This run uses the IHP SG13G2 PDK with a modified .lib file. The gates' delay, capacitance and power values were changed, so the results differ from those of the original IHP SG13G2. The other PDK files (.lef, .gds, wire RC) are unchanged.

`src/rtl/warp_scheduler_pkg.sv`:
```
// Shared types and constants for the warp scheduler slice: warp context
// layout, warp status encoding, scheduler state encoding and the default
// greedy run-length cap.
package warp_scheduler_pkg;

  localparam int WARPS_PER_CORE = 8;
  localparam int WARP_ID_WIDTH  = 3;
  localparam int DATA_WIDTH     = 32;
  localparam int WARP_SIZE      = 32;
  localparam int AGE_WIDTH      = 8;
  localparam int GTO_MAX_GREEDY = 16;

  typedef enum logic [1:0] {
    WARP_IDLE  = 2'd0,
    WARP_READY = 2'd1,
    WARP_WAIT  = 2'd2,
    WARP_DONE  = 2'd3
  } warp_status_t;

  typedef struct packed {
    logic                 valid;
    warp_status_t         status;
    logic [AGE_WIDTH-1:0] age;
    logic [DATA_WIDTH-1:0] pc;
    logic [WARP_SIZE-1:0] active_mask;
  } warp_context_t;

  typedef enum logic [1:0] {
    SCHED_IDLE = 2'd0,
    SCHED_RUN  = 2'd1,
    SCHED_DONE = 2'd2
  } sched_state_t;

endpackage

```
`src/rtl/warp_scheduler_if.sv`:
```
// Issue slot between the warp scheduler and fetch/decode.
//   issue_valid   : slot holds a warp (scheduler -> fetch)
//   issue_ready   : fetch accepts the slot (fetch -> scheduler)
//   issue_warp_id : warp in the slot
//   issue_pc      : PC captured when the warp was selected
//   issue_mask    : active mask captured when the warp was selected
interface warp_scheduler_if;
  import warp_scheduler_pkg::*;

  logic                     issue_valid;
  logic                     issue_ready;
  logic [WARP_ID_WIDTH-1:0] issue_warp_id;
  logic [DATA_WIDTH-1:0]    issue_pc;
  logic [WARP_SIZE-1:0]     issue_mask;

  modport master (
    output issue_valid,
    input  issue_ready,
    output issue_warp_id,
    output issue_pc,
    output issue_mask
  );

  modport slave (
    input  issue_valid,
    output issue_ready,
    input  issue_warp_id,
    input  issue_pc,
    input  issue_mask
  );
endinterface

```
`src/rtl/warp_scheduler_oldest_select.sv`:
```
// Combinational argmax over warp age restricted to an eligibility mask.
// Ties resolve to the lowest warp id.
//   elig_i  : per-warp eligibility
//   age_i   : per-warp age
//   found_o : at least one warp eligible
//   id_o    : oldest eligible warp (0 when none)
module warp_oldest_select
  import warp_scheduler_pkg::*;
#(
  parameter int NUM_WARPS = WARPS_PER_CORE
) (
  input  logic [NUM_WARPS-1:0]     elig_i,
  input  logic [AGE_WIDTH-1:0]     age_i [NUM_WARPS],
  output logic                     found_o,
  output logic [WARP_ID_WIDTH-1:0] id_o
);

  logic                     found;
  logic [WARP_ID_WIDTH-1:0] best_id;
  logic [AGE_WIDTH-1:0]     best_age;

  // Strict '>' keeps the first (lowest-id) warp on equal ages.
  always_comb begin
    found    = 1'b0;
    best_id  = '0;
    best_age = '0;
    for (int i = 0; i < NUM_WARPS; i++) begin
      if (elig_i[i] && (!found || (age_i[i] > best_age))) begin
        found    = 1'b1;
        best_id  = WARP_ID_WIDTH'(i);
        best_age = age_i[i];
      end
    end
  end

  assign found_o = found;
  assign id_o    = best_id;

endmodule

```
`src/rtl/warp_scheduler.sv`:
```
// Greedy-then-oldest issue scheduler for one SIMT core.
// Picks one eligible warp per cycle into a registered valid/ready issue slot,
// strobes the context age logic on every accepted issue, tracks in-flight
// warps until their PC writeback retires, and flags kernel completion.
//   clk, rst            : core clock, synchronous active-high reset
//   start_i             : begin scheduling from IDLE or DONE
//   contexts_i          : live per-warp context array
//   stall_mask_i        : per-warp scoreboard/barrier block
//   retire_valid_i/id_i : PC writeback complete for a warp
//   issue_if            : issue slot (master side)
//   warp_issued_o/id_o  : registered handshake strobe to the age logic
//   busy_o, done_o      : state is RUN / DONE
//
// state      | meaning
// SCHED_IDLE | waiting for start after reset
// SCHED_RUN  | selecting and issuing warps
// SCHED_DONE | all valid warps finished, nothing in flight; waits for start
module warp_scheduler
  import warp_scheduler_pkg::*;
#(
  parameter int NUM_WARPS  = WARPS_PER_CORE,
  parameter int MAX_GREEDY = GTO_MAX_GREEDY
) (
  input  logic                     clk,
  input  logic                     rst,
  input  logic                     start_i,
  input  warp_context_t            contexts_i [NUM_WARPS],
  input  logic [NUM_WARPS-1:0]     stall_mask_i,
  input  logic                     retire_valid_i,
  input  logic [WARP_ID_WIDTH-1:0] retire_warp_id_i,
  warp_scheduler_if.master         issue_if,
  output logic                     warp_issued_o,
  output logic [WARP_ID_WIDTH-1:0] issued_warp_id_o,
  output logic                     busy_o,
  output logic                     done_o
);

  localparam int ID_SPAN = 1 << WARP_ID_WIDTH;

  sched_state_t state_q, state_d;

  logic [NUM_WARPS-1:0]     inflight_q, inflight_d;
  logic [WARP_ID_WIDTH-1:0] greedy_id_q, greedy_id_d;
  logic [7:0]               greedy_cnt_q, greedy_cnt_d;

  logic                     valid_q, valid_d;
  logic [WARP_ID_WIDTH-1:0] id_q, id_d;
  logic [DATA_WIDTH-1:0]    pc_q, pc_d;
  logic [WARP_SIZE-1:0]     mask_q, mask_d;
  logic                     warp_issued_q;
  logic [WARP_ID_WIDTH-1:0] issued_id_q;

  logic [NUM_WARPS-1:0]     elig, cand;
  logic [ID_SPAN-1:0]       elig_pad;
  logic [AGE_WIDTH-1:0]     ages [NUM_WARPS];
  logic                     any_elig, greedy_elig, cap_hit, greedy_ok;
  logic                     old_found;
  logic [WARP_ID_WIDTH-1:0] old_id, sel_id;
  logic [DATA_WIDTH-1:0]    sel_pc;
  logic [WARP_SIZE-1:0]     sel_mask;
  logic                     handshake, load, start_clear, work_left;

  always_comb begin
    elig      = '0;
    work_left = 1'b0;
    for (int i = 0; i < NUM_WARPS; i++) begin
      elig[i] = contexts_i[i].valid && (contexts_i[i].status == WARP_READY) &&
                (|contexts_i[i].active_mask) && !stall_mask_i[i] && !inflight_q[i];
      ages[i] = contexts_i[i].age;
      if (contexts_i[i].valid && (contexts_i[i].status != WARP_DONE)) work_left = 1'b1;
    end
  end

  // Padded copy so greedy_id can index any encodable id safely.
  always_comb begin
    elig_pad                = '0;
    elig_pad[NUM_WARPS-1:0] = elig;
  end

  assign any_elig    = |elig;
  assign greedy_elig = elig_pad[greedy_id_q];
  assign cap_hit     = (greedy_cnt_q >= 8'(MAX_GREEDY));
  assign greedy_ok   = (greedy_cnt_q != 8'd0) && greedy_elig && !cap_hit;

  // A capped greedy warp steps aside for the oldest of the others.
  always_comb begin
    cand = elig;
    if (cap_hit && greedy_elig) begin
      for (int i = 0; i < NUM_WARPS; i++) begin
        if (greedy_id_q == WARP_ID_WIDTH'(i)) cand[i] = 1'b0;
      end
    end
  end

  warp_oldest_select #(
    .NUM_WARPS (NUM_WARPS)
  ) u_oldest (
    .elig_i  (cand),
    .age_i   (ages),
    .found_o (old_found),
    .id_o    (old_id)
  );

  // If nothing but the capped greedy warp is eligible, it is kept.
  assign sel_id = greedy_ok ? greedy_id_q : (old_found ? old_id : greedy_id_q);

  always_comb begin
    sel_pc   = '0;
    sel_mask = '0;
    for (int i = 0; i < NUM_WARPS; i++) begin
      if (sel_id == WARP_ID_WIDTH'(i)) begin
        sel_pc   = contexts_i[i].pc;
        sel_mask = contexts_i[i].active_mask;
      end
    end
  end

  assign handshake   = valid_q && issue_if.issue_ready;
  assign load        = (state_q == SCHED_RUN) && any_elig && (!valid_q || issue_if.issue_ready);
  assign start_clear = start_i && (state_q != SCHED_RUN);

  always_comb begin
    valid_d      = valid_q;
    id_d         = id_q;
    pc_d         = pc_q;
    mask_d       = mask_q;
    inflight_d   = inflight_q;
    greedy_id_d  = greedy_id_q;
    greedy_cnt_d = greedy_cnt_q;

    if (retire_valid_i) begin
      for (int i = 0; i < NUM_WARPS; i++) begin
        if (retire_warp_id_i == WARP_ID_WIDTH'(i)) inflight_d[i] = 1'b0;
      end
    end

    // Set is applied after clear so it wins on a same-id collision.
    if (load) begin
      valid_d = 1'b1;
      id_d    = sel_id;
      pc_d    = sel_pc;
      mask_d  = sel_mask;
      for (int i = 0; i < NUM_WARPS; i++) begin
        if (sel_id == WARP_ID_WIDTH'(i)) inflight_d[i] = 1'b1;
      end
      if (sel_id == greedy_id_q) begin
        if (greedy_cnt_q != 8'hFF) greedy_cnt_d = greedy_cnt_q + 8'd1;
      end else begin
        greedy_id_d  = sel_id;
        greedy_cnt_d = 8'd1;
      end
    end else if (handshake) begin
      valid_d = 1'b0;
    end

    if (start_clear) begin
      inflight_d   = '0;
      greedy_cnt_d = 8'd0;
    end
  end

  // FSM: state register
  always_ff @(posedge clk) begin
    if (rst) state_q <= SCHED_IDLE;
    else     state_q <= state_d;
  end

  // FSM: next state
  always_comb begin
    state_d = state_q;
    unique case (state_q)
      SCHED_IDLE: if (start_i) state_d = SCHED_RUN;
      SCHED_RUN:  if (!work_left && (inflight_q == '0) && !valid_q) state_d = SCHED_DONE;
      SCHED_DONE: if (start_i) state_d = SCHED_RUN;
      default:    state_d = SCHED_IDLE;
    endcase
  end

  // FSM: outputs
  always_comb begin
    busy_o = (state_q == SCHED_RUN);
    done_o = (state_q == SCHED_DONE);
  end

  always_ff @(posedge clk) begin
    if (rst) begin
      valid_q       <= 1'b0;
      id_q          <= '0;
      pc_q          <= '0;
      mask_q        <= '0;
      inflight_q    <= '0;
      greedy_id_q   <= '0;
      greedy_cnt_q  <= 8'd0;
      warp_issued_q <= 1'b0;
      issued_id_q   <= '0;
    end else begin
      valid_q       <= valid_d;
      id_q          <= id_d;
      pc_q          <= pc_d;
      mask_q        <= mask_d;
      inflight_q    <= inflight_d;
      greedy_id_q   <= greedy_id_d;
      greedy_cnt_q  <= greedy_cnt_d;
      warp_issued_q <= handshake;
      if (handshake) issued_id_q <= id_q;
    end
  end

  assign issue_if.issue_valid   = valid_q;
  assign issue_if.issue_warp_id = id_q;
  assign issue_if.issue_pc      = pc_q;
  assign issue_if.issue_mask    = mask_q;
  assign warp_issued_o          = warp_issued_q;
  assign issued_warp_id_o       = issued_id_q;

endmodule
```
`src/flat_wrapper.sv`:
```
// flat-port wrapper written by rule: the top's interface ports become plain ports
module warp_scheduler_flat import warp_scheduler_pkg::*;
#(
  parameter int NUM_WARPS  = WARPS_PER_CORE,
  parameter int MAX_GREEDY = GTO_MAX_GREEDY
)
  (clk, rst, start_i, contexts_i, stall_mask_i, retire_valid_i, retire_warp_id_i, warp_issued_o, issued_warp_id_o, busy_o, done_o, issue_if_issue_valid, issue_if_issue_ready, issue_if_issue_warp_id, issue_if_issue_pc, issue_if_issue_mask);
  warp_scheduler_if issue_if_i ();
  input  logic clk;
  input  logic rst;
  input  logic start_i;
  input  warp_context_t contexts_i[NUM_WARPS];
  input  logic [NUM_WARPS-1:0] stall_mask_i;
  input  logic retire_valid_i;
  input  logic [WARP_ID_WIDTH-1:0] retire_warp_id_i;
  output logic warp_issued_o;
  output logic [WARP_ID_WIDTH-1:0] issued_warp_id_o;
  output logic busy_o;
  output logic done_o;
  output wire logic [$bits(issue_if_i.issue_valid)-1:0] issue_if_issue_valid;
  input wire logic [$bits(issue_if_i.issue_ready)-1:0] issue_if_issue_ready;
  output wire logic [$bits(issue_if_i.issue_warp_id)-1:0] issue_if_issue_warp_id;
  output wire logic [$bits(issue_if_i.issue_pc)-1:0] issue_if_issue_pc;
  output wire logic [$bits(issue_if_i.issue_mask)-1:0] issue_if_issue_mask;
  assign issue_if_issue_valid = issue_if_i.issue_valid;
  assign issue_if_i.issue_ready = issue_if_issue_ready;
  assign issue_if_issue_warp_id = issue_if_i.issue_warp_id;
  assign issue_if_issue_pc = issue_if_i.issue_pc;
  assign issue_if_issue_mask = issue_if_i.issue_mask;
  warp_scheduler #(.NUM_WARPS(NUM_WARPS), .MAX_GREEDY(MAX_GREEDY)) u_core (.clk(clk), .rst(rst), .start_i(start_i), .contexts_i(contexts_i), .stall_mask_i(stall_mask_i), .retire_valid_i(retire_valid_i), .retire_warp_id_i(retire_warp_id_i), .issue_if(issue_if_i), .warp_issued_o(warp_issued_o), .issued_warp_id_o(issued_warp_id_o), .busy_o(busy_o), .done_o(done_o));
endmodule
```
`config.mk`:
```
export PLATFORM = ihp-sg13g2
export DESIGN_NAME = warp_scheduler_flat
export DESIGN_NICKNAME = d
export VERILOG_FILES = /design/src/rtl/warp_scheduler_pkg.sv /design/src/rtl/warp_scheduler_if.sv /design/src/rtl/warp_scheduler_oldest_select.sv /design/src/rtl/warp_scheduler.sv /design/src/flat_wrapper.sv
export SDC_FILE = /design/constraint.sdc
export NUM_CORES = 1
export LEC_CHECK = 0
export ABC_CLOCK_PERIOD_IN_PS = 6900
export BUFFER_PORTS_ARGS = -buffer_cell sg13g2_buf_1
export CORE_MARGIN = 20
export CORE_UTILIZATION = 40
export DETAILED_ROUTE_END_ITERATION = 16
export GPL_TIMING_DRIVEN = 0
export HOLD_SLACK_MARGIN = 0.02
export LIB_FILES = /design/modified/sg13g2_stdcell_typ_1p20V_25C.lib
export PLACE_DENSITY = 0.71
export SETUP_SLACK_MARGIN = 0.5
export SYNTH_ARGS = -nofsm -noshare
export SYNTH_HDL_FRONTEND = slang
export SYNTH_HIERARCHICAL = 1
export SYNTH_SLANG_ARGS = --single-unit
```
`constraint.sdc`:
```
create_clock -name clk -period 6.9 [get_ports clk]
set_input_delay 1.035 -clock clk [delete_from_list [all_inputs] [get_ports clk]]
set_output_delay 1.035 -clock clk [all_outputs]
set_load 0.1 [all_outputs]
```
`ihp-sg13g2_excerpts/config.mk`:
```
# Excerpt of ihp-sg13g2/config.mk
# A value set with ?= is a default, which the design's own settings replace.
export DONT_USE_CELLS += \
sg13g2_lgcp_1 \
sg13g2_sighold \
sg13g2_slgcp_1 \
sg13g2_dfrbp_2
export IO_PLACER_V ?= Metal2
export IO_PLACER_H ?= Metal3
export CORE_MARGIN ?= 17.5
export PLACE_DENSITY ?= 0.65
export MIN_ROUTING_LAYER    ?= Metal2
export MAX_ROUTING_LAYER    ?= Metal5
```
`ihp-sg13g2_excerpts/tech.lef`:
```
# Excerpt of ihp-sg13g2/lef/sg13g2_tech.lef
LAYER Metal1
  TYPE ROUTING ;
  DIRECTION HORIZONTAL ;
  PITCH 0.42 ;
  WIDTH 0.16 ;
END Metal1
LAYER Metal2
  TYPE ROUTING ;
  DIRECTION VERTICAL ;
  PITCH 0.48 ;
  WIDTH 0.20 ;
END Metal2
LAYER Metal3
  TYPE ROUTING ;
  DIRECTION HORIZONTAL ;
  PITCH 0.42 ;
  WIDTH 0.20 ;
END Metal3
LAYER Metal4
  TYPE ROUTING ;
  DIRECTION VERTICAL ;
  PITCH 0.48 ;
  WIDTH 0.20 ;
END Metal4
LAYER Metal5
  TYPE ROUTING ;
  DIRECTION HORIZONTAL ;
  PITCH 0.42 ;
  WIDTH 0.20 ;
END Metal5
# Excerpt of ihp-sg13g2/lef/sg13g2_stdcell.lef
SITE CoreSite
  CLASS CORE ;
  SIZE 0.48 BY 3.78 ;
END CoreSite
```
`ihp-sg13g2_excerpts/setRC.tcl`:
```
# Excerpt of ihp-sg13g2/setRC.tcl
# kohm/um and pF/um, for estimates until the routed wires are extracted.
set_layer_rc -layer Metal2 -resistance 2.53519E-03 -capacitance 1.69121E-04
set_layer_rc -layer Metal3 -resistance 1.54329E-03 -capacitance 1.82832E-04
set_layer_rc -layer Metal4 -resistance 6.31424E-04 -capacitance 1.66454E-04
set_layer_rc -layer Metal5 -resistance 6.84051E-04 -capacitance 8.57431E-05
set_wire_rc -signal -resistance 2.07259E-03 -capacitance 1.73072E-04
set_wire_rc -clock -resistance 2.48603E-03 -capacitance 1.44812E-04
```
`ihp-sg13g2_excerpts/modified/cells.lib`:
```
/* modified .lib: these are not the original PDK's values */
/* Excerpt of the modified library that the flow read. Cells: for some kinds of gate, the type with
   the most instances after synthesis (run 1). Some cells of the worst setup path after layout (run
   1) are included. Delay tables are given for some arcs of that path, cut to the rows and columns
   near its slews and loads. Where several tables fit an arc's edges, the slowest sets its delay;
   tables that set no delay on this path are left out. The other tables are samples, cut to their
   first index points. Other cells, attributes and tables are omitted. */
/* /design/modified/sg13g2_stdcell_typ_1p20V_25C.lib (modified) */
library (sg13g2_stdcell_typ_1p20V_25C) {
  delay_model : table_lookup;
  capacitive_load_unit (1,pf);
  leakage_power_unit : "1pW";
  time_unit : "1ns";
  voltage_unit : "1V";
  nom_voltage : 1.2;
  power_lut_template (POWER_7x7ds1) {
    variable_1 : input_transition_time;
    variable_2 : total_output_net_capacitance;
  }
  lu_table_template (TIMING_DELAY_7x7ds1) {
    variable_1 : input_net_transition;
    variable_2 : total_output_net_capacitance;
  }
  power_lut_template (passive_POWER_7x1ds1) {
    variable_1 : input_transition_time;
  }
  cell (sg13g2_a21oi_1) {
    area : 9.072;
    cell_leakage_power : 93.8711;
    pin (Y) {
      direction : "output";
      function : "!((A1*A2)+B1)";
    }
    pin (A1) {
      direction : "input";
      capacitance : 0.00271253;
    }
    pin (A2) {
      direction : "input";
      capacitance : 0.00274454;
    }
    pin (B1) {
      direction : "input";
      capacitance : 0.00259046;
    }
  }
  cell (sg13g2_a221oi_1) {
    area : 14.5152;
    pin (Y) {
      direction : "output";
      function : "!((A1*A2)+(B1*B2)+C1)";
      timing () {
        related_pin : "C1";
        timing_sense : negative_unate;
        timing_type : combinational;
        when : "(!A1 * !A2 * B1 * !B2)";
        cell_rise (TIMING_DELAY_7x7ds1) {
          index_1 ("0.0186, 0.0966");
          index_2 ("0.001, 0.0234");
          values ( \
            "0.0456266, 0.170914", \
            "0.066925, 0.195135" \
          );
        }
      }
    }
    pin (A1) {
      direction : "input";
      capacitance : 0.0026699;
    }
    pin (A2) {
      direction : "input";
      capacitance : 0.00270222;
    }
    pin (B1) {
      direction : "input";
      capacitance : 0.00263208;
    }
    pin (B2) {
      direction : "input";
      capacitance : 0.00271853;
    }
    pin (C1) {
      direction : "input";
      capacitance : 0.00257031;
    }
  }
  cell (sg13g2_and2_1) {
    area : 9.072;
    cell_leakage_power : 114.216;
    pin (X) {
      direction : "output";
      function : "(A*B)";
      timing () {
        related_pin : "A";
        timing_sense : positive_unate;
        timing_type : combinational;
        cell_rise (TIMING_DELAY_7x7ds1) {
          index_1 ("0.0186, 0.0966, 0.174");
          index_2 ("0.001, 0.0234");
          values ( \
            "0.0656345, 0.133731", \
            "0.0975023, 0.166563", \
            "0.118415, 0.188293" \
          );
        }
      }
    }
    pin (A) {
      direction : "input";
      capacitance : 0.0033816;
    }
    pin (B) {
      direction : "input";
      capacitance : 0.00337304;
    }
  }
  cell (sg13g2_buf_1) {
    area : 7.2576;
    cell_leakage_power : 153.341;
    pin (X) {
      direction : "output";
      function : "A";
      timing () {
        related_pin : "A";
        timing_sense : positive_unate;
        timing_type : combinational;
        cell_fall (TIMING_DELAY_7x7ds1) {
          index_1 ("0.0186, 0.0966");
          index_2 ("0.0234, 0.039, 0.0648");
          values ( \
            "0.0712081, 0.0942308, 0.132111", \
            "0.0938098, 0.116876, 0.154787" \
          );
        }
      }
    }
    pin (A) {
      direction : "input";
      capacitance : 0.00219549;
    }
  }
  cell (sg13g2_dfrbpq_1) {
    area : 48.9888;
    cell_leakage_power : 357.361;
    pin (Q) {
      direction : "output";
      function : "IQ";
      timing () {
        related_pin : "CLK";
        timing_sense : non_unate;
        timing_type : rising_edge;
        cell_rise (TIMING_DELAY_7x7ds1) {
          index_1 ("0.0186, 0.0966, 0.174");
          index_2 ("0.001, 0.0234, 0.039");
          values ( \
            "0.182885, 0.259221, 0.3099", \
            "0.226843, 0.303851, 0.354667", \
            "0.256876, 0.333742, 0.384545" \
          );
        }
      }
    }
    pin (CLK) {
      direction : "input";
      capacitance : 0.00304665;
      internal_power () {
        rise_power (passive_POWER_7x1ds1) {
          index_1 ("0.0186, 0.0966, 0.174");
          values ( \
            "0.0178958, 0.01727, 0.0173128" \
          );
        }
      }
    }
    pin (D) {
      direction : "input";
      capacitance : 0.00156158;
    }
    pin (RESET_B) {
      direction : "input";
      capacitance : 0.00559533;
    }
    ff (IQ,IQN) {
      clear : "RESET_B'";
      clocked_on : "CLK";
      next_state : "D";
    }
  }
  cell (sg13g2_inv_1) {
    area : 5.4432;
    cell_leakage_power : 43.4722;
    pin (Y) {
      direction : "output";
      function : "!(A)";
    }
    pin (A) {
      direction : "input";
      capacitance : 0.00260938;
    }
  }
  cell (sg13g2_inv_8) {
    area : 18.144;
    pin (Y) {
      direction : "output";
      function : "!(A)";
      timing () {
        related_pin : "A";
        timing_sense : negative_unate;
        timing_type : combinational;
        cell_rise (TIMING_DELAY_7x7ds1) {
          index_1 ("0.0186, 0.0966");
          index_2 ("0.001, 0.1872");
          values ( \
            "0.0117588, 0.0609321", \
            "0.0216357, 0.0914508" \
          );
        }
      }
    }
    pin (A) {
      direction : "input";
      capacitance : 0.0204301;
    }
  }
  cell (sg13g2_mux2_1) {
    area : 18.144;
    cell_leakage_power : 342.411;
    pin (X) {
      direction : "output";
      function : "(!S*A0)+(S*A1)";
      timing () {
        related_pin : "A0";
        timing_sense : positive_unate;
        timing_type : combinational;
        cell_rise (TIMING_DELAY_7x7ds1) {
          index_1 ("0.0186, 0.0966, 0.174");
          index_2 ("0.001, 0.0234, 0.039");
          values ( \
            "0.0637652, 0.120764, 0.156591", \
            "0.0924288, 0.149696, 0.185601", \
            "0.111934, 0.169922, 0.205943" \
          );
        }
      }
      internal_power () {
        related_pin : "S";
        rise_power (POWER_7x7ds1) {
          index_1 ("0.0186, 0.0966, 0.174");
          index_2 ("0.001, 0.0234, 0.039");
          values ( \
            "0.00953061, 0.00993024, 0.00995911", \
            "0.0094347, 0.00981407, 0.00987539", \
            "0.00940194, 0.00970697, 0.00977165" \
          );
        }
      }
    }
    pin (A0) {
      direction : "input";
      capacitance : 0.00314202;
    }
    pin (A1) {
      direction : "input";
      capacitance : 0.00325961;
    }
    pin (S) {
      direction : "input";
      capacitance : 0.00570685;
    }
  }
  cell (sg13g2_nand2_1) {
    area : 7.2576;
    cell_leakage_power : 107.244;
    pin (Y) {
      direction : "output";
      function : "!(A*B)";
    }
    pin (A) {
      direction : "input";
      capacitance : 0.00294365;
    }
    pin (B) {
      direction : "input";
      capacitance : 0.00303768;
    }
  }
  cell (sg13g2_nand4_1) {
    area : 10.8864;
    pin (Y) {
      direction : "output";
      function : "!(A*B*C*D)";
      timing () {
        related_pin : "C";
        timing_sense : negative_unate;
        timing_type : combinational;
        cell_fall (TIMING_DELAY_7x7ds1) {
          index_1 ("0.0966, 0.174");
          index_2 ("0.001, 0.0234");
          values ( \
            "0.0712912, 0.195229", \
            "0.0834788, 0.212956" \
          );
        }
      }
    }
    pin (A) {
      direction : "input";
      capacitance : 0.00292845;
    }
    pin (B) {
      direction : "input";
      capacitance : 0.00307055;
    }
    pin (C) {
      direction : "input";
      capacitance : 0.00308965;
    }
    pin (D) {
      direction : "input";
      capacitance : 0.00305933;
    }
  }
  cell (sg13g2_nor2_1) {
    area : 7.2576;
    cell_leakage_power : 71.3142;
    pin (Y) {
      direction : "output";
      function : "!(A+B)";
    }
    pin (A) {
      direction : "input";
      capacitance : 0.00367922;
    }
    pin (B) {
      direction : "input";
      capacitance : 0.00353206;
    }
  }
  cell (sg13g2_nor2_2) {
    area : 10.8864;
    pin (Y) {
      direction : "output";
      function : "!(A+B)";
      timing () {
        related_pin : "B";
        timing_sense : negative_unate;
        timing_type : combinational;
        cell_fall (TIMING_DELAY_7x7ds1) {
          index_1 ("0.0186, 0.0966");
          index_2 ("0.001, 0.0234");
          values ( \
            "0.0144227, 0.0347556", \
            "0.0282023, 0.0635464" \
          );
        }
      }
    }
    pin (A) {
      direction : "input";
      capacitance : 0.00702202;
    }
    pin (B) {
      direction : "input";
      capacitance : 0.00678123;
    }
  }
  cell (sg13g2_o21ai_1) {
    area : 9.072;
    cell_leakage_power : 126.64;
    pin (Y) {
      direction : "output";
      function : "!((A1+A2)*B1)";
      timing () {
        related_pin : "B1";
        timing_sense : negative_unate;
        timing_type : combinational;
        when : "(!A1 * A2)";
        cell_fall (TIMING_DELAY_7x7ds1) {
          index_1 ("0.0966, 0.174");
          index_2 ("0.001, 0.0234");
          values ( \
            "0.0348967, 0.112135", \
            "0.0424024, 0.135087" \
          );
        }
      }
      internal_power () {
        related_pin : "B1";
        rise_power (POWER_7x7ds1) {
          index_1 ("0.0186, 0.0966");
          index_2 ("0.001, 0.0234");
          values ( \
            "0.00179519, 0.00233957", \
            "0.00163261, 0.00208938" \
          );
        }
      }
    }
    pin (A1) {
      direction : "input";
      capacitance : 0.00323669;
    }
    pin (A2) {
      direction : "input";
      capacitance : 0.00320698;
    }
    pin (B1) {
      direction : "input";
      capacitance : 0.00308124;
    }
  }
  cell (sg13g2_or2_1) {
    area : 9.072;
    cell_leakage_power : 95.3628;
    pin (X) {
      direction : "output";
      function : "(A+B)";
    }
    pin (A) {
      direction : "input";
      capacitance : 0.00237;
    }
    pin (B) {
      direction : "input";
      capacitance : 0.00220524;
    }
  }
  cell (sg13g2_or4_1) {
    area : 14.5152;
    pin (X) {
      direction : "output";
      function : "(A+B+C+D)";
      timing () {
        related_pin : "D";
        timing_sense : positive_unate;
        timing_type : combinational;
        cell_fall (TIMING_DELAY_7x7ds1) {
          index_1 ("0.0186, 0.0966");
          index_2 ("0.001, 0.0234, 0.039");
          values ( \
            "0.164639, 0.266104, 0.315122", \
            "0.194894, 0.296773, 0.345347" \
          );
        }
      }
    }
    pin (A) {
      direction : "input";
      capacitance : 0.00248434;
    }
    pin (B) {
      direction : "input";
      capacitance : 0.00239726;
    }
    pin (C) {
      direction : "input";
      capacitance : 0.00236581;
    }
    pin (D) {
      direction : "input";
      capacitance : 0.002287;
    }
  }
  cell (sg13g2_tiehi) {
    area : 7.2576;
    cell_leakage_power : 63.8727;
    pin (L_HI) {
      direction : "output";
      function : "1";
    }
  }
  cell (sg13g2_xnor2_1) {
    area : 14.5152;
    cell_leakage_power : 157.761;
    pin (Y) {
      direction : "output";
      function : "!(A^B)";
      timing () {
        related_pin : "A";
        timing_sense : non_unate;
        timing_type : combinational;
        cell_rise (TIMING_DELAY_7x7ds1) {
          index_1 ("0.0186, 0.0966, 0.174");
          index_2 ("0.001, 0.0234");
          values ( \
            "0.0462367, 0.158453", \
            "0.0696471, 0.185796", \
            "0.0841901, 0.209412" \
          );
        }
      }
    }
    pin (A) {
      direction : "input";
      capacitance : 0.00494718;
    }
    pin (B) {
      direction : "input";
      capacitance : 0.00447771;
    }
  }
}
```
(results with the modified .lib)
# After elaboration in Yosys (flattened, before gate mapping)
# Index checks and enable logic that the tools add are counted.
# totals
elab_cells,261
reg_bits,93
input_bits,616
output_inout_bits,74
# op_classes
order_cmp,9
n_addsub,1
mux,84
n_reduce_logical,111
eq_ne,45
n_bitwise,1
# op_table
cell,n
32-bit two-way mux,16
32-bit OR reduction,8
8-bit two-way mux,12
8-bit greater-than comparator,7
1-bit logical AND,56
1-bit two-way mux,44
"3-bit == test, second input constant",12
1-bit zero test,26
3-bit two-way mux,8
"2-bit by 1-bit == test with 1-bit output, second input constant",9
"3-bit by 2-bit == test with 1-bit output, second input constant",6
"2-bit != test, second input constant",9
"3-bit by 1-bit == test with 1-bit output, second input constant",3
3-bit zero test,3
"8-bit by 1-bit adder with 8-bit output, second input constant",1
"8-bit by 5-bit >= comparator with 1-bit output, second input constant",1
8-bit zero test,1
1-bit logical OR,8
"8-bit != test, second input constant",1
8-bit nonzero test,1
8-bit OR reduction,1
"2-bit by 1-bit != test with 1-bit output, second input constant",3
2-bit AND reduction,3
"3-bit by 4-bit less-than comparator with 1-bit output, second input constant",1
9 further kinds,11

# Logic depth before layout (Yosys ltp)
# Gate-level depths: netlist (run 1).
# depth
ltp_word,49
mapped_depth,60
mapped_depth_nobuf,45

# Hierarchy
# Netlist (run 1), hierarchy kept.
# modules_own_cells
module,area_each_um2,cells_per_inst,seq_area_each_um2,n_inst
warp_scheduler,16051.0,1172,4556.0,1
warp_oldest_select,6330.0,615,0.0,1

# Least setup slack after synthesis (run 1)
# No wires, ideal clock.
# synth_path
path_type,input port to flip-flop
startpoint,input contexts_i[598] (netlist bit)
endpoint,"register u_core.pc_q[12], in the netlist u_core/issue_if.issue_pc[12]"
slack_ns,0.387
setup_ns,0.137
t_arrival_ns,6.376
n_path_buf,10
stages,53
cell_sequence,nand3b_1 -> nor3_1 -> o21ai_1 -> a21oi_1 -> buf_8 -> inv_1 -> a221oi_1 -> nand4_1 -> or4_1 -> a21o_1 -> buf_8 -> mux2_2 -> or2_1 -> a221oi_1 -> o21ai_1 -> buf_4 -> mux2_1 -> xnor2_1 -> (+17 left out) -> a221oi_1 -> buf_4 -> a21o_1 -> a21o_1 -> a221oi_1 -> a21o_1 -> nand4_1 -> o21ai_1 -> buf_1 -> inv_1 -> nor4_1 -> or3_1 -> buf_4 -> buf_8 -> mux2_1 -> a221oi_1 -> nand4_1 -> nor2b_1
# synth_between
elab_chain_len,49
word_cells_on_any_way,83
classes_between,order compare: 7; eq/ne: 8; mux: 36; reduce/logical: 32
# synth_rtl
item,line,text
"start, declared",flat_wrapper.sv:12,input warp_context_t contexts_i[NUM_WARPS];
2-bit by 1-bit == test with 1-bit output (*),warp_scheduler.sv:67,elig[i] = contexts_i[i].valid && (contexts_i[i].status == WARP_READY) &&
1-bit logical AND (*) (2 in a row),warp_scheduler.sv:67,
1-bit logical AND (*) (2 in a row),warp_scheduler.sv:68,(|contexts_i[i].active_mask) && !stall_mask_i[i] && !inflight_q[i];
1-bit binary-select mux with 3-bit select,warp_scheduler.sv:81,assign greedy_elig = elig_pad[greedy_id_q];
1-bit two-way mux (implied by the code),warp_scheduler.sv:81,
1-bit logical AND,warp_scheduler.sv:88,if (cap_hit && greedy_elig) begin
8-bit two-way mux (*),warp_scheduler.sv:88,
via u_core.cand[0],warp_scheduler.sv:53,"logic [NUM_WARPS-1:0] elig, cand;"
(+26 left out),-,
1-bit logical OR,warp_scheduler_oldest_select.sv:28,if (elig_i[i] && (!found || (age_i[i] > best_age))) begin
1-bit logical AND,warp_scheduler_oldest_select.sv:28,
3-bit two-way mux (*),warp_scheduler_oldest_select.sv:28,
via u_core.old_id[0],warp_scheduler.sv:58,"logic [WARP_ID_WIDTH-1:0] old_id, sel_id;"
3-bit two-way mux (*) (2 in a row),warp_scheduler.sv:105,assign sel_id = greedy_ok ? greedy_id_q : (old_found ? old_id : greedy_id_q);
3-bit zero test,warp_scheduler.sv:111,if (sel_id == WARP_ID_WIDTH'(i)) begin
32-bit two-way mux (7 in a row),warp_scheduler.sv:111,
32-bit two-way mux (*),warp_scheduler.sv:111,
"end signal, assigned",warp_scheduler.sv:199,pc_q <= pc_d;
"end, declared",warp_scheduler.sv:48,"logic [DATA_WIDTH-1:0] pc_q, pc_d;"
# Mark *: on every way through the listed nets, which the timed path passes. The rest lies on a longest branch. The select of a mux whose other input is x is not followed.
# A chain may end at the register's enable or synchronous reset.

# Worst setup path after layout (run 1)
# layout_path
startpoint,input contexts_i[556] (netlist bit)
endpoint,"register u_core.mask_q[9], in the netlist u_core/issue_if.issue_mask[9]"
# layout_between
elab_chain_len,48
word_cells_on_any_way,82
classes_between,order compare: 7; eq/ne: 7; mux: 36; reduce/logical: 32
# layout_rtl
item,line,text
32-bit OR reduction (*),warp_scheduler.sv:68,
1-bit logical AND (*),warp_scheduler.sv:67,
1-bit logical AND (*) (2 in a row),warp_scheduler.sv:68,
1-bit binary-select mux with 3-bit select,warp_scheduler.sv:81,
1-bit two-way mux (implied by the code),warp_scheduler.sv:81,
1-bit logical AND,warp_scheduler.sv:88,
8-bit two-way mux (*),warp_scheduler.sv:88,
via u_core.cand[0],warp_scheduler.sv:53,
(+26 left out),-,
1-bit logical OR,warp_scheduler_oldest_select.sv:28,
1-bit logical AND,warp_scheduler_oldest_select.sv:28,
3-bit two-way mux (*),warp_scheduler_oldest_select.sv:28,
via u_core.old_id[2],warp_scheduler.sv:58,
3-bit two-way mux (*) (2 in a row),warp_scheduler.sv:105,
3-bit zero test,warp_scheduler.sv:111,
32-bit two-way mux (7 in a row),warp_scheduler.sv:111,
32-bit two-way mux (*),warp_scheduler.sv:111,
"end signal, assigned",warp_scheduler.sv:200,mask_q <= mask_d;
"end, declared",warp_scheduler.sv:49,"logic [WARP_SIZE-1:0] mask_q, mask_d;"
# Marks and branches as above.

# The excerpt's cells in the synthesized netlist (run 1)
# synth_cells_by_type
cell_type,n,area_um2
o21ai_1,161,1460.6
a21oi_1,139,1261.0
nand2_1,120,870.9
a221oi_1,111,1611.2
nor2_1,105,762.0
mux2_1,100,1814.4
dfrbpq_1,93,4556.0
buf_1,93,675.0
inv_1,75,408.2
and2_1,62,562.5
nand4_1,45,489.9
xnor2_1,21,304.8
or2_1,19,172.4
or4_1,5,72.6
nor2_2,2,21.8
tiehi,1,7.3
other types (23),635,7330.5
all cells,1787,22380.9

# Slew, load and delay along the final worst setup path (run 1)
# Extracted parasitics: loads include the wires, and delays are computed at the effective capacitance, not at the whole load.
# layout_launch
path_type,input port to flip-flop
input_arrival_ns,1.0350
# layout_path_arcs
cell_type,arc,edges,input_wire_delay_ns,input_slew_ns,fanout,load_pF,arc_delay_ns,t_out_ns
buf_1,A to X,fall to fall,0.0000,0.0001,2,0.0335,0.0802,1.1152
nor4_1,B to Y,fall to rise,0.0006,0.0719,1,0.0070,0.1462,1.2620
nand4_1,C to Y,rise to fall,0.0001,0.1283,1,0.0086,0.1191,1.3813
buf_2,A to X,fall to fall,0.0001,0.0936,2,0.0130,0.0740,1.4554
o21ai_1,A2 to Y,fall to rise,0.0004,0.0224,2,0.0132,0.0995,1.5552
a21oi_2,B1 to Y,rise to fall,0.0002,0.1085,1,0.0104,0.0437,1.5992
buf_8,A to X,fall to fall,0.0001,0.0451,3,0.0313,0.0569,1.6562
inv_8,A to Y,fall to rise,0.0002,0.0180,2,0.0232,0.0175,1.6739
buf_16,A to X,rise to rise,0.0002,0.0136,7,0.0290,0.0389,1.7130
a21o_1,B1 to X,rise to rise,0.0008,0.0137,2,0.0102,0.0585,1.7722
nand4_1,D to Y,rise to fall,0.0001,0.0410,2,0.0081,0.1000,1.8723
or4_1,D to X,fall to fall,0.0001,0.0912,2,0.0060,0.2154,2.0877
(+53 left out),-,-,-,-,-,-,-,-
nor2_2,B to Y,rise to fall,0.0001,0.0271,1,0.0048,0.0196,6.3603
a221oi_1,C1 to Y,fall to rise,0.0000,0.0241,1,0.0069,0.0800,6.4403
o21ai_1,B1 to Y,rise to fall,0.0001,0.1166,1,0.0145,0.0855,6.5259
buf_2,A to X,fall to fall,0.0003,0.0749,2,0.0216,0.0758,6.6021
buf_8,A to X,fall to fall,0.0006,0.0304,3,0.0405,0.0542,6.6569
buf_16,A to X,fall to fall,0.0006,0.0198,2,0.0322,0.0455,6.7031
buf_16,A to X,fall to fall,0.0011,0.0145,5,0.0738,0.0484,6.7526
buf_16,A to X,fall to fall,0.0009,0.0189,1,0.0250,0.0445,6.7980
buf_16,A to X,fall to fall,0.0006,0.0136,2,0.0287,0.0433,6.8419
buf_16,A to X,fall to fall,0.0005,0.0139,5,0.0419,0.0449,6.8874
a221oi_1,A2 to Y,fall to rise,0.0005,0.0154,1,0.0285,0.2710,7.1588
a21oi_1,A2 to Y,rise to fall,0.0010,0.3052,1,0.0064,0.1106,7.2705
# layout_capture
t_arrival_ns,7.2706
required_ns,6.9366
slack_ns,-0.3339

(results with the modified .lib)
==> results of run 1 <==
-- state kept, by name (all words and copies together), names as in the netlist --
register	flops
u_core/issue_if.issue_mask	32
u_core/issue_if.issue_pc	32
u_core/greedy_cnt_q	8
u_core/inflight_q	8
u_core/greedy_id_q	3
u_core/issue_if.issue_warp_id	3
u_core/issued_warp_id_o	3
u_core/state_q	2
u_core/issue_if.issue_valid	1
u_core/warp_issued_o	1
-- synth_stat cells (38+ instances only) --
| cell type | n | share of area |
|---|---|---|
| nor2b_1 | 65 | 0.026 |
| nand2b_1 | 45 | 0.018 |
| nand3_1 | 38 | 0.015 |
| o21ai_1 | 161 | 0.065 |
| a22oi_1 | 136 | 0.066 |
| dfrbpq_1 | 93 | 0.20 |
| mux2_1 | 100 | 0.081 |
| nor2_1 | 105 | 0.034 |
| a21oi_1 | 139 | 0.056 |
| inv_1 | 75 | 0.018 |
| nand4_1 | 45 | 0.022 |
| a221oi_1 | 111 | 0.072 |
| buf_1 | 93 | 0.030 |
| nand2_1 | 120 | 0.039 |
| and2_1 | 62 | 0.025 |
| a21o_1 | 81 | 0.046 |
| nor4_1 | 75 | 0.036 |
-- cells in the final DEF (no fill, tap or decap), types with 20 or more instances in the layout --
cell type	instances
nand3_1	38
a21o_1	81
mux2_1	93
buf_2	66
a21oi_2	31
xnor2_1	21
nor2b_1	62
nor4_2	20
dfrbpq_1	93
buf_1	886
tiehi	93
nand4_1	45
nand2_1	105
buf_4	32
nor2_1	96
o21ai_1	161
nand2b_1	43
nor4_1	65
nor3_1	24
a21oi_1	111
buf_16	78
a22oi_1	136
a221oi_1	111
inv_1	73
buf_8	69
and2_1	57
-- per-stage QoR --
| step | util | hold slack, ps | cells | total power [mW] | TNS [ps] |
|---|---|---|---|---|---|
| 6_report | 0.6354 | 299.7 | 2850 | 2.992 | -13710 |
| 3_5_place_dp | 0.5261 | 294.5 | 2648 | 2.115 | -153810 |
| 4_1_cts | 0.5599 | 300.3 | 2688 | 2.738 | -9260 |
| 2_1_floorplan | - | 299.6 | 1879 | 1.775 | 0 |
| 3_3_place_gp | 0.5113 | 292.8 | 2537 | 2.063 | -49170 |
| 5_1_grt | 0.6354 | 325.6 | 2850 | 3.024 | -37150 |
-- final timing paths --
path / start / to / slack (ps) / cells after the start
worst min-delay path: u_core/issued_warp_id_o[0]$_SDFFE_PP0P_ / u_core/issued_warp_id_o[0]$_SDFFE_PP0P_ / 300 / 2
worst min register to register: u_core/issued_warp_id_o[0]$_SDFFE_PP0P_ / u_core/issued_warp_id_o[0]$_SDFFE_PP0P_ / 300 / 2
worst max register to register: u_core/greedy_cnt_q[4]$_SDFFE_PP0P_ / u_core/issue_if.issue_mask[9]$_SDFFE_PP0P_ / 240 / 74
worst max-delay path: contexts_i[556] / u_core/issue_if.issue_mask[9]$_SDFFE_PP0P_ / -330 / 77
-- layer usage --
| layer | vias up | routed length [um] |
|---|---|---|
| Metal1 | 8837 | - |
| Metal2 | 9806 | 53400 |
| Metal3 | 2619 | 55170 |
| Metal4 | 565 | 26600 |
| Metal5 | - | 6254 |
-- critical path: cells and delay by family --
family	cells	cell delay (ps)
buf+inv	35	1930
compound gates	21	2020
simple gates	14	1390
xor+xnor	2	180
mux	5	690
-- kinds of logic (layout without fill, tap and decap cells) --
family	after synthesis	in the layout
AO/OA/AOI/OAI	631	631
AND/OR/NAND/NOR	682	682
multiplexers	112	112
buffers and inverters	235	1206
XOR/XNOR	33	33
flip-flops	93	93
other	1	93
-- power by group --
group | total [mW] | switching, mW | internal [mW]
clock network | 0.589 | 0.209 | 0.378
registers | 1.27 | 0.0135 | 1.25
logic | 1.14 | 0.630 | 0.506
total | 2.99 | 0.853 | 2.14
-- layout make-up --
class | count | share of cell area
multi-input combinational | 1458 | 0.4707
buffer | 160 | 0.07173
inverter | 75 | 0.01232
clock buffer | 20 | 0.02291
timing repair buffer | 951 | 0.2712
sequential | 93 | 0.1317
tie | 93 | 0.01951
-- repair_timing --
action,in CTS,in global routing
hold endpoints to repair,0,0
gates resized for setup,200,304
pin swaps,51,171
setup buffers,20,162
setup endpoints to repair,86,86
==> flow_summary.ini, run 1 <==
[die]
io_pins = 690
core_sq_um = 54450
die_height_um = 276.6
die_w_um = 276.6
die_area_sq_um = 76490
nWellTaps = 0
core.rowCount = 61
initial_core_util = 0.4111

[run_status]
violations = max-fanout violations, negative setup slack
status = finished with violations

[hold_path]
worst_hold_path_type = reg2reg

[logic_synthesis]
ys_warn_count = 5
synth_compound_area_frac = 0.3074
synthSimpleGateAreaFrac = 0.2851
syn-instance-count = 1787
netlist_area_sq_um = 22390
ys_ff_latch = 93
synth_mux_area_frac = 0.09177
ys_seq_area_frac = 0.2036
ys_types = 39
synthXorXnorAreaFrac = 0.02140
yosys_most_used_dff = dfrbpq_1
synth_area_per_cell_sq_um = 12.53
synth_comb_area_leader = compound AO/OA/AOI/OAI gates

[global_routing]
antenna_found_initial = 1
grt-ovfl-total = 0
grt_pass1_wl_mm = 176.2
busiest_layer = Metal2
grt_use_metal3 = 0.3365
grt_usage = 0.2190
grt_max_degree = 17
grtUsagemetal4 = 0.07498
grt_pass1_vias = 19150
use_metal2 = 0.4685

[power]
p_per_area_nw_per_um2 = 86.47
vdd_drop_max_mv = 4.050
p_leak_nw = 1725

[cells_and_area]
multiInputGateArea_sq_um = 16290
diodes = 0
num-fill-cells = 2809
drive_above_1_share = 0.1305
area.sequential_sq_um = 4556
syn2layout_area_growth_pct = 54.57
final_cell_area_sq_um = 34600
layout.nets = 3465

[clock_tree]
clock_latency_ps = 190
ctsLongestPathBuffers = 2
holdBufCountCts = 0
cts_made_buffers = 17
cts_tree = built
clkTransAtPathRegs_ps = 20
clock-sinks = 93
cts-root-buf = buf_8
htree_num_levels = 4

[sta]
rsz0062_at_grt = yes
setup_viol = 69
drv_fanout = 1
min_period_over_period = 1.048
worst_pin_slew_ps = 336.2
fin_crit_ps = 7234
fin_skew_ps = 6.849
fin_ws_ps = -333.9
fmax_ghz = 0.1382
max_slew_margin = 0.8659
final-hold-violation-count = 0
slew_viol_final = 0

[flow_run]
drv_cap = 0

[drt]
finalWirelength_mm = 141.4
post_drt_wl_per_cell_um = 49.62
first_iter_violations = 3208
routed_via_density = 7.659
drc = 0
firstDrtPassIters = 8
antenna_left = 0
vias = 21830

[placement]
pre_cts_ws_ps = -2168
portBuffers = 658
dp_hpwl_mm = 116.2
gp_congestion = 0.7586
placed_area_sq_um = 28650

[setup_path]
critPathSlowestCell = a221oi_1
worstSetupEndpointType = register
crit_fanout = 8
crit_top_cell = buf_16
start_kind = input pin
cp.arrival_ps = 7270
cp.required_ps = 6940
crit_type = in2reg
slowest_delay_ps = 270
(Power assumes the default switching activity.)
==> run 2, diff against run 1 <==
--- a/config.mk
+++ b/config.mk
@@ -7,8 +7,9 @@
 export LEC_CHECK = 0
 export ABC_CLOCK_PERIOD_IN_PS = 6900
 export BUFFER_PORTS_ARGS = -buffer_cell sg13g2_buf_1
-export CORE_MARGIN = 20
+export CORE_MARGIN = 17
 export CORE_UTILIZATION = 40
+export CTS_CLUSTER_SIZE = 4
 export DETAILED_ROUTE_END_ITERATION = 16
 export GPL_TIMING_DRIVEN = 0
 export HOLD_SLACK_MARGIN = 0.02
(results with the modified .lib)
==> flow_summary.ini, run 2 (synthesis results as in run 1) <==
[run_status]
status = finished with violations
violations = max-fanout violations, negative setup slack

[cells_and_area]
syn2layout_area_growth_pct = 52.97
drive_above_1_share = 0.1239
area.sequential_sq_um = 4556
most-common-layout-cells = buf_1 (885), o21ai_1 (161), a22oi_1 (136)
final_common_cell = buf_1
final_util = 0.6187
instances_no_fill = 2850
layout.nets = 3464
num-fill-cells = 2938
multiInputGateArea_sq_um = 16210

[sta]
fmax_ghz = 0.1373
slew_viol_final = 0
min_period_over_period = 1.055
worst_pin_slew_ps = 348.1
fin_ws_ps = -381.1
holdWs_ps = 305.3
drv_fanout = 1
rsz0062_at_grt = yes
max_slew_margin = 0.8612
fin_crit_ps = 7281
setup_viol = 75
fin_skew_ps = 5.832
final-hold-violation-count = 0

[clock_tree]
cts-root-buf = buf_8
cts_made_buffers = 17
htree_num_levels = 4
ctsLongestPathBuffers = 2
clock-sinks = 93
holdBufCountCts = 0
clock_latency_ps = 190
cts_tree = built
clkTransAtPathRegs_ps = 20

[hold_path]
min_delay_path_depth = 2
worst_hold_path_type = reg2reg

[drt]
antenna_left = 0
drc = 0
finalWirelength_mm = 136.8
vias = 21750
routed_via_density = 7.630
first_iter_violations = 3151
firstDrtPassIters = 8
post_drt_wl_per_cell_um = 47.99

[global_routing]
grt_usage = 0.2191
antenna_found_initial = 1
grt_pass1_vias = 18870
grt-ovfl-total = 0
grt_pass1_wl_mm = 170.2
grt_max_degree = 17

[die]
core_sq_um = 55350
core.rowCount = 62
die_w_um = 270.6
io_pins = 690
die_area_sq_um = 73210
initial_core_util = 0.4045
die_height_um = 270.6
nWellTaps = 0

[setup_path]
crit_top_cell = buf_8
crit_fanout = 8
worstSetupEndpointType = register
cp.required_ps = 6910
rr_worst_depth = 71
crit_type = in2reg
slowest_delay_ps = 250
critPathSlowestCell = or4_1
start_kind = input pin
cp.arrival_ps = 7300

[power]
vdd_drop_max_mv = 6.358
p_leak_nw = 1787
p_per_area_nw_per_um2 = 87.12
total_power_mw = 2.983

[placement]
pre_cts_ws_ps = -2123
gp_congestion = 0.7744
portBuffers = 658
dp_cells = 2648
dp_hpwl_mm = 111.9

[flow_run]
drv_cap = 0
[run 2: metal layers]
layer | up-vias | GRT usage | wire length (um)
Metal1 | 8828 | - | -
Metal2 | 9816 | 0.4771 | 50280
Metal3 | 2602 | 0.3445 | 54740
Metal4 | 500 | 0.06901 | 27630
Metal5 | - | 0.005283 | 4103
[run 2: critical path, delay by kind of cell]
family / cells / cell delay, ps
buffers and inverters: 32 / 1790
and+or+nand+nor: 15 / 1890
muxes: 5 / 670
AOI/OAI and AO/OA: 19 / 1610
xor gates and xnor gates: 3 / 280
[run 2: final cells by class]
type / instances / area share
multi-input combinational: 1458 / 0.4735
clock buffer: 20 / 0.02315
sequential: 93 / 0.1330
inverter: 75 / 0.01266
timing repair buffer: 950 / 0.2686
tie: 93 / 0.01971
antenna: 1 / 0.0001589
buffer: 160 / 0.06925
[run 2: worst paths after layout]
| check | startpoint | endpoint | slack (ps) |
|---|---|---|---|
| hold / removal | u_core/issued_warp_id_o[2]$_SDFFE_PP0P_ | u_core/issued_warp_id_o[2]$_SDFFE_PP0P_ | 310 |
| setup / recovery | contexts_i[553] | u_core/issue_if.issue_mask[13]$_SDFFE_PP0P_ | -380 |
| setup reg to reg | u_core/greedy_cnt_q[4]$_SDFFE_PP0P_ | u_core/issue_if.issue_mask[13]$_SDFFE_PP0P_ | 180 |
| hold reg to reg | u_core/issued_warp_id_o[2]$_SDFFE_PP0P_ | u_core/issued_warp_id_o[2]$_SDFFE_PP0P_ | 310 |
[run 2: metrics by stage]
stage / area [sq um] / TNS [ps]
6_report: 34250 / -16840
3_3_place_gp: 27840 / -47540
4_1_cts: 30100 / -29170
5_1_grt: 34250 / -31390
2_1_floorplan: 23060 / 0
3_5_place_dp: 28650 / -152460
[run 2: timing repair]
item                       4_1_cts  5_1_grt
setup endpoints to repair       86       86
setup buffers                   15      166
gates resized for setup        140      327
pin swaps                       33      172
[run 2: power breakdown]
group	switching, mW	internal, mW
Sequential	0.0133	1.25
Clock	0.205	0.378
Combinational	0.627	0.504
==> run 3, diff against run 2 <==
--- a/config.mk
+++ b/config.mk
@@ -7,14 +7,13 @@
 export LEC_CHECK = 0
 export ABC_CLOCK_PERIOD_IN_PS = 6900
 export BUFFER_PORTS_ARGS = -buffer_cell sg13g2_buf_1
-export CORE_MARGIN = 17
 export CORE_UTILIZATION = 40
 export CTS_CLUSTER_SIZE = 4
 export DETAILED_ROUTE_END_ITERATION = 16
 export GPL_TIMING_DRIVEN = 0
 export HOLD_SLACK_MARGIN = 0.02
 export LIB_FILES = /design/modified/sg13g2_stdcell_typ_1p20V_25C.lib
-export PLACE_DENSITY = 0.71
+export PLACE_DENSITY = 0.73
 export SETUP_SLACK_MARGIN = 0.5
 export SYNTH_ARGS = -nofsm -noshare
 export SYNTH_HDL_FRONTEND = slang
(results with the modified .lib)
==> flow_summary.ini, run 3 (synthesis results as in run 1) <==
[sta]
max_slew_margin = 0.8366
worst_pin_slew_ps = 409.7
final-hold-violation-count = 0
rsz0062_at_grt = yes
setup_viol = 79
min_period_over_period = 1.065
slew_viol_final = 0
setup_tns_ps = -22410
fmax_ghz = 0.1360
fin_skew_ps = 10.27
fin_ws_ps = -451.7
fin_crit_ps = 7352
drv_fanout = 1

[clock_tree]
clkTransAtPathRegs_ps = 20
holdBufCountCts = 0
clock-sinks = 93
clock_latency_ps = 190
cts-root-buf = buf_8
cts_tree = built
ctsLongestPathBuffers = 2
cts_made_buffers = 17
htree_num_levels = 4

[die]
die_w_um = 271.6
io_pins = 690
core_sq_um = 55350
nWellTaps = 0
die_height_um = 271.6
initial_core_util = 0.4045
die_area_sq_um = 73750
core.rowCount = 62

[power]
vdd_drop_max_mv = 2.045
p_per_area_nw_per_um2 = 85.62
p_leak_nw = 1764

[global_routing]
antenna_found_initial = 0
grt_usage = 0.2187
grt_max_degree = 17
grt_pass1_vias = 18750
grt-ovfl-total = 0
grt_pass1_wl_mm = 170.2

[setup_path]
critPathSlowestCell = or4_1
cp.required_ps = 6960
crit_buf_inv = 31
slowest_delay_ps = 260
cp.arrival_ps = 7410
path_delay_family = simple AND/OR/NAND/NOR gates
ff2ff_setup_slack_ps = 190
start_kind = input pin
crit_type = in2reg
worstSetupEndpointType = register
crit_fanout = 8

[hold_path]
worst_hold_path_type = reg2reg

[drt]
vias = 22250
routed_via_density = 7.649
firstDrtPassIters = 10
finalWirelength_mm = 139.5
antenna_left = 0
post_drt_wl_per_cell_um = 47.97
drc = 0
first_iter_violations = 3925

[cells_and_area]
instances_no_fill = 2909
syn2layout_area_growth_pct = 57.24
final_util = 0.6360
diodes = 0
final_cell_area_sq_um = 35200
layout.nets = 3524
final_common_cell = buf_1
most-common-layout-cells = buf_1 (926), o21ai_1 (161), a22oi_1 (136)
drive_above_1_share = 0.1341

[placement]
placed_area_sq_um = 28650
gp_congestion = 0.8081
dp_cells = 2648
portBuffers = 658
dp_hpwl_mm = 112.4

[run_status]
status = finished with violations
violations = max-fanout violations, negative setup slack

[flow_run]
drv_cap = 0
run 3: changes by cell type in the layout (fill, tap and decap cells not counted), sizes merged:
cell,before,now
buf,1130,1190
antennanp,1,0
run 3: final timing paths:
path / from / endpoint / cells past startpoint
max reg2reg: u_core/greedy_cnt_q[4]$_SDFFE_PP0P_ / u_core/issue_if.issue_mask[14]$_SDFFE_PP0P_ / 69
max: contexts_i[552] / u_core/issue_if.issue_mask[14]$_SDFFE_PP0P_ / 72
min: u_core/issued_warp_id_o[1]$_SDFFE_PP0P_ / u_core/issued_warp_id_o[1]$_SDFFE_PP0P_ / 2
min reg2reg: u_core/issued_warp_id_o[1]$_SDFFE_PP0P_ / u_core/issued_warp_id_o[1]$_SDFFE_PP0P_ / 2
run 3: what timing repair did:
action / CTS / global route
setup buffers: 18 / 223
pin swaps: 38 / 182
setup endpoints to repair: 86 / 86
resized for setup: 178 / 350
cloned: 0 / 0
run 3: worst min-delay path: stages, from the launching register on:
cell,delay [ps]
dfrbpq_1,200
nand2_1,20
a21oi_1,40
run 3: area by class of cell:
cell class / count / area [sq um]
buffer: 160 / 2493
clock buffer: 20 / 792.9
fill: 2809 / 20150
inverter: 75 / 433.6
multi-input combinational: 1458 / 16300
sequential: 93 / 4556
tie: 93 / 675.0
timing repair buffer: 1010 / 9947
run 3: through the flow:
stage / hold WS (ps) / power, mW / setup slack, ps
after global placement: 293.0 / 2.060 / -831.7
after detailed placement: 297.1 / 2.114 / -2107
after floorplan: 299.6 / 1.775 / 503.0
final: 299.8 / 3.014 / -451.7
after CTS: 303.0 / 2.723 / -371.6
after global routing: 319.5 / 3.047 / -715.0
run 3: report_power, final:
| part | switching (mW) | internal, mW |
|---|---|---|
| logic | 0.638 | 0.524 |
| registers | 0.0144 | 1.25 |
| clock network | 0.204 | 0.378 |
| total | 0.856 | 2.16 |
run 3: metal layers:
layer | wire length [um] | GRT usage | vias to the layer above
Metal1 | - | - | 8946
Metal2 | 52150 | 0.4789 | 10050
Metal3 | 54320 | 0.3340 | 2704
Metal4 | 28260 | 0.07075 | 553
Metal5 | 4811 | 0.01092 | -
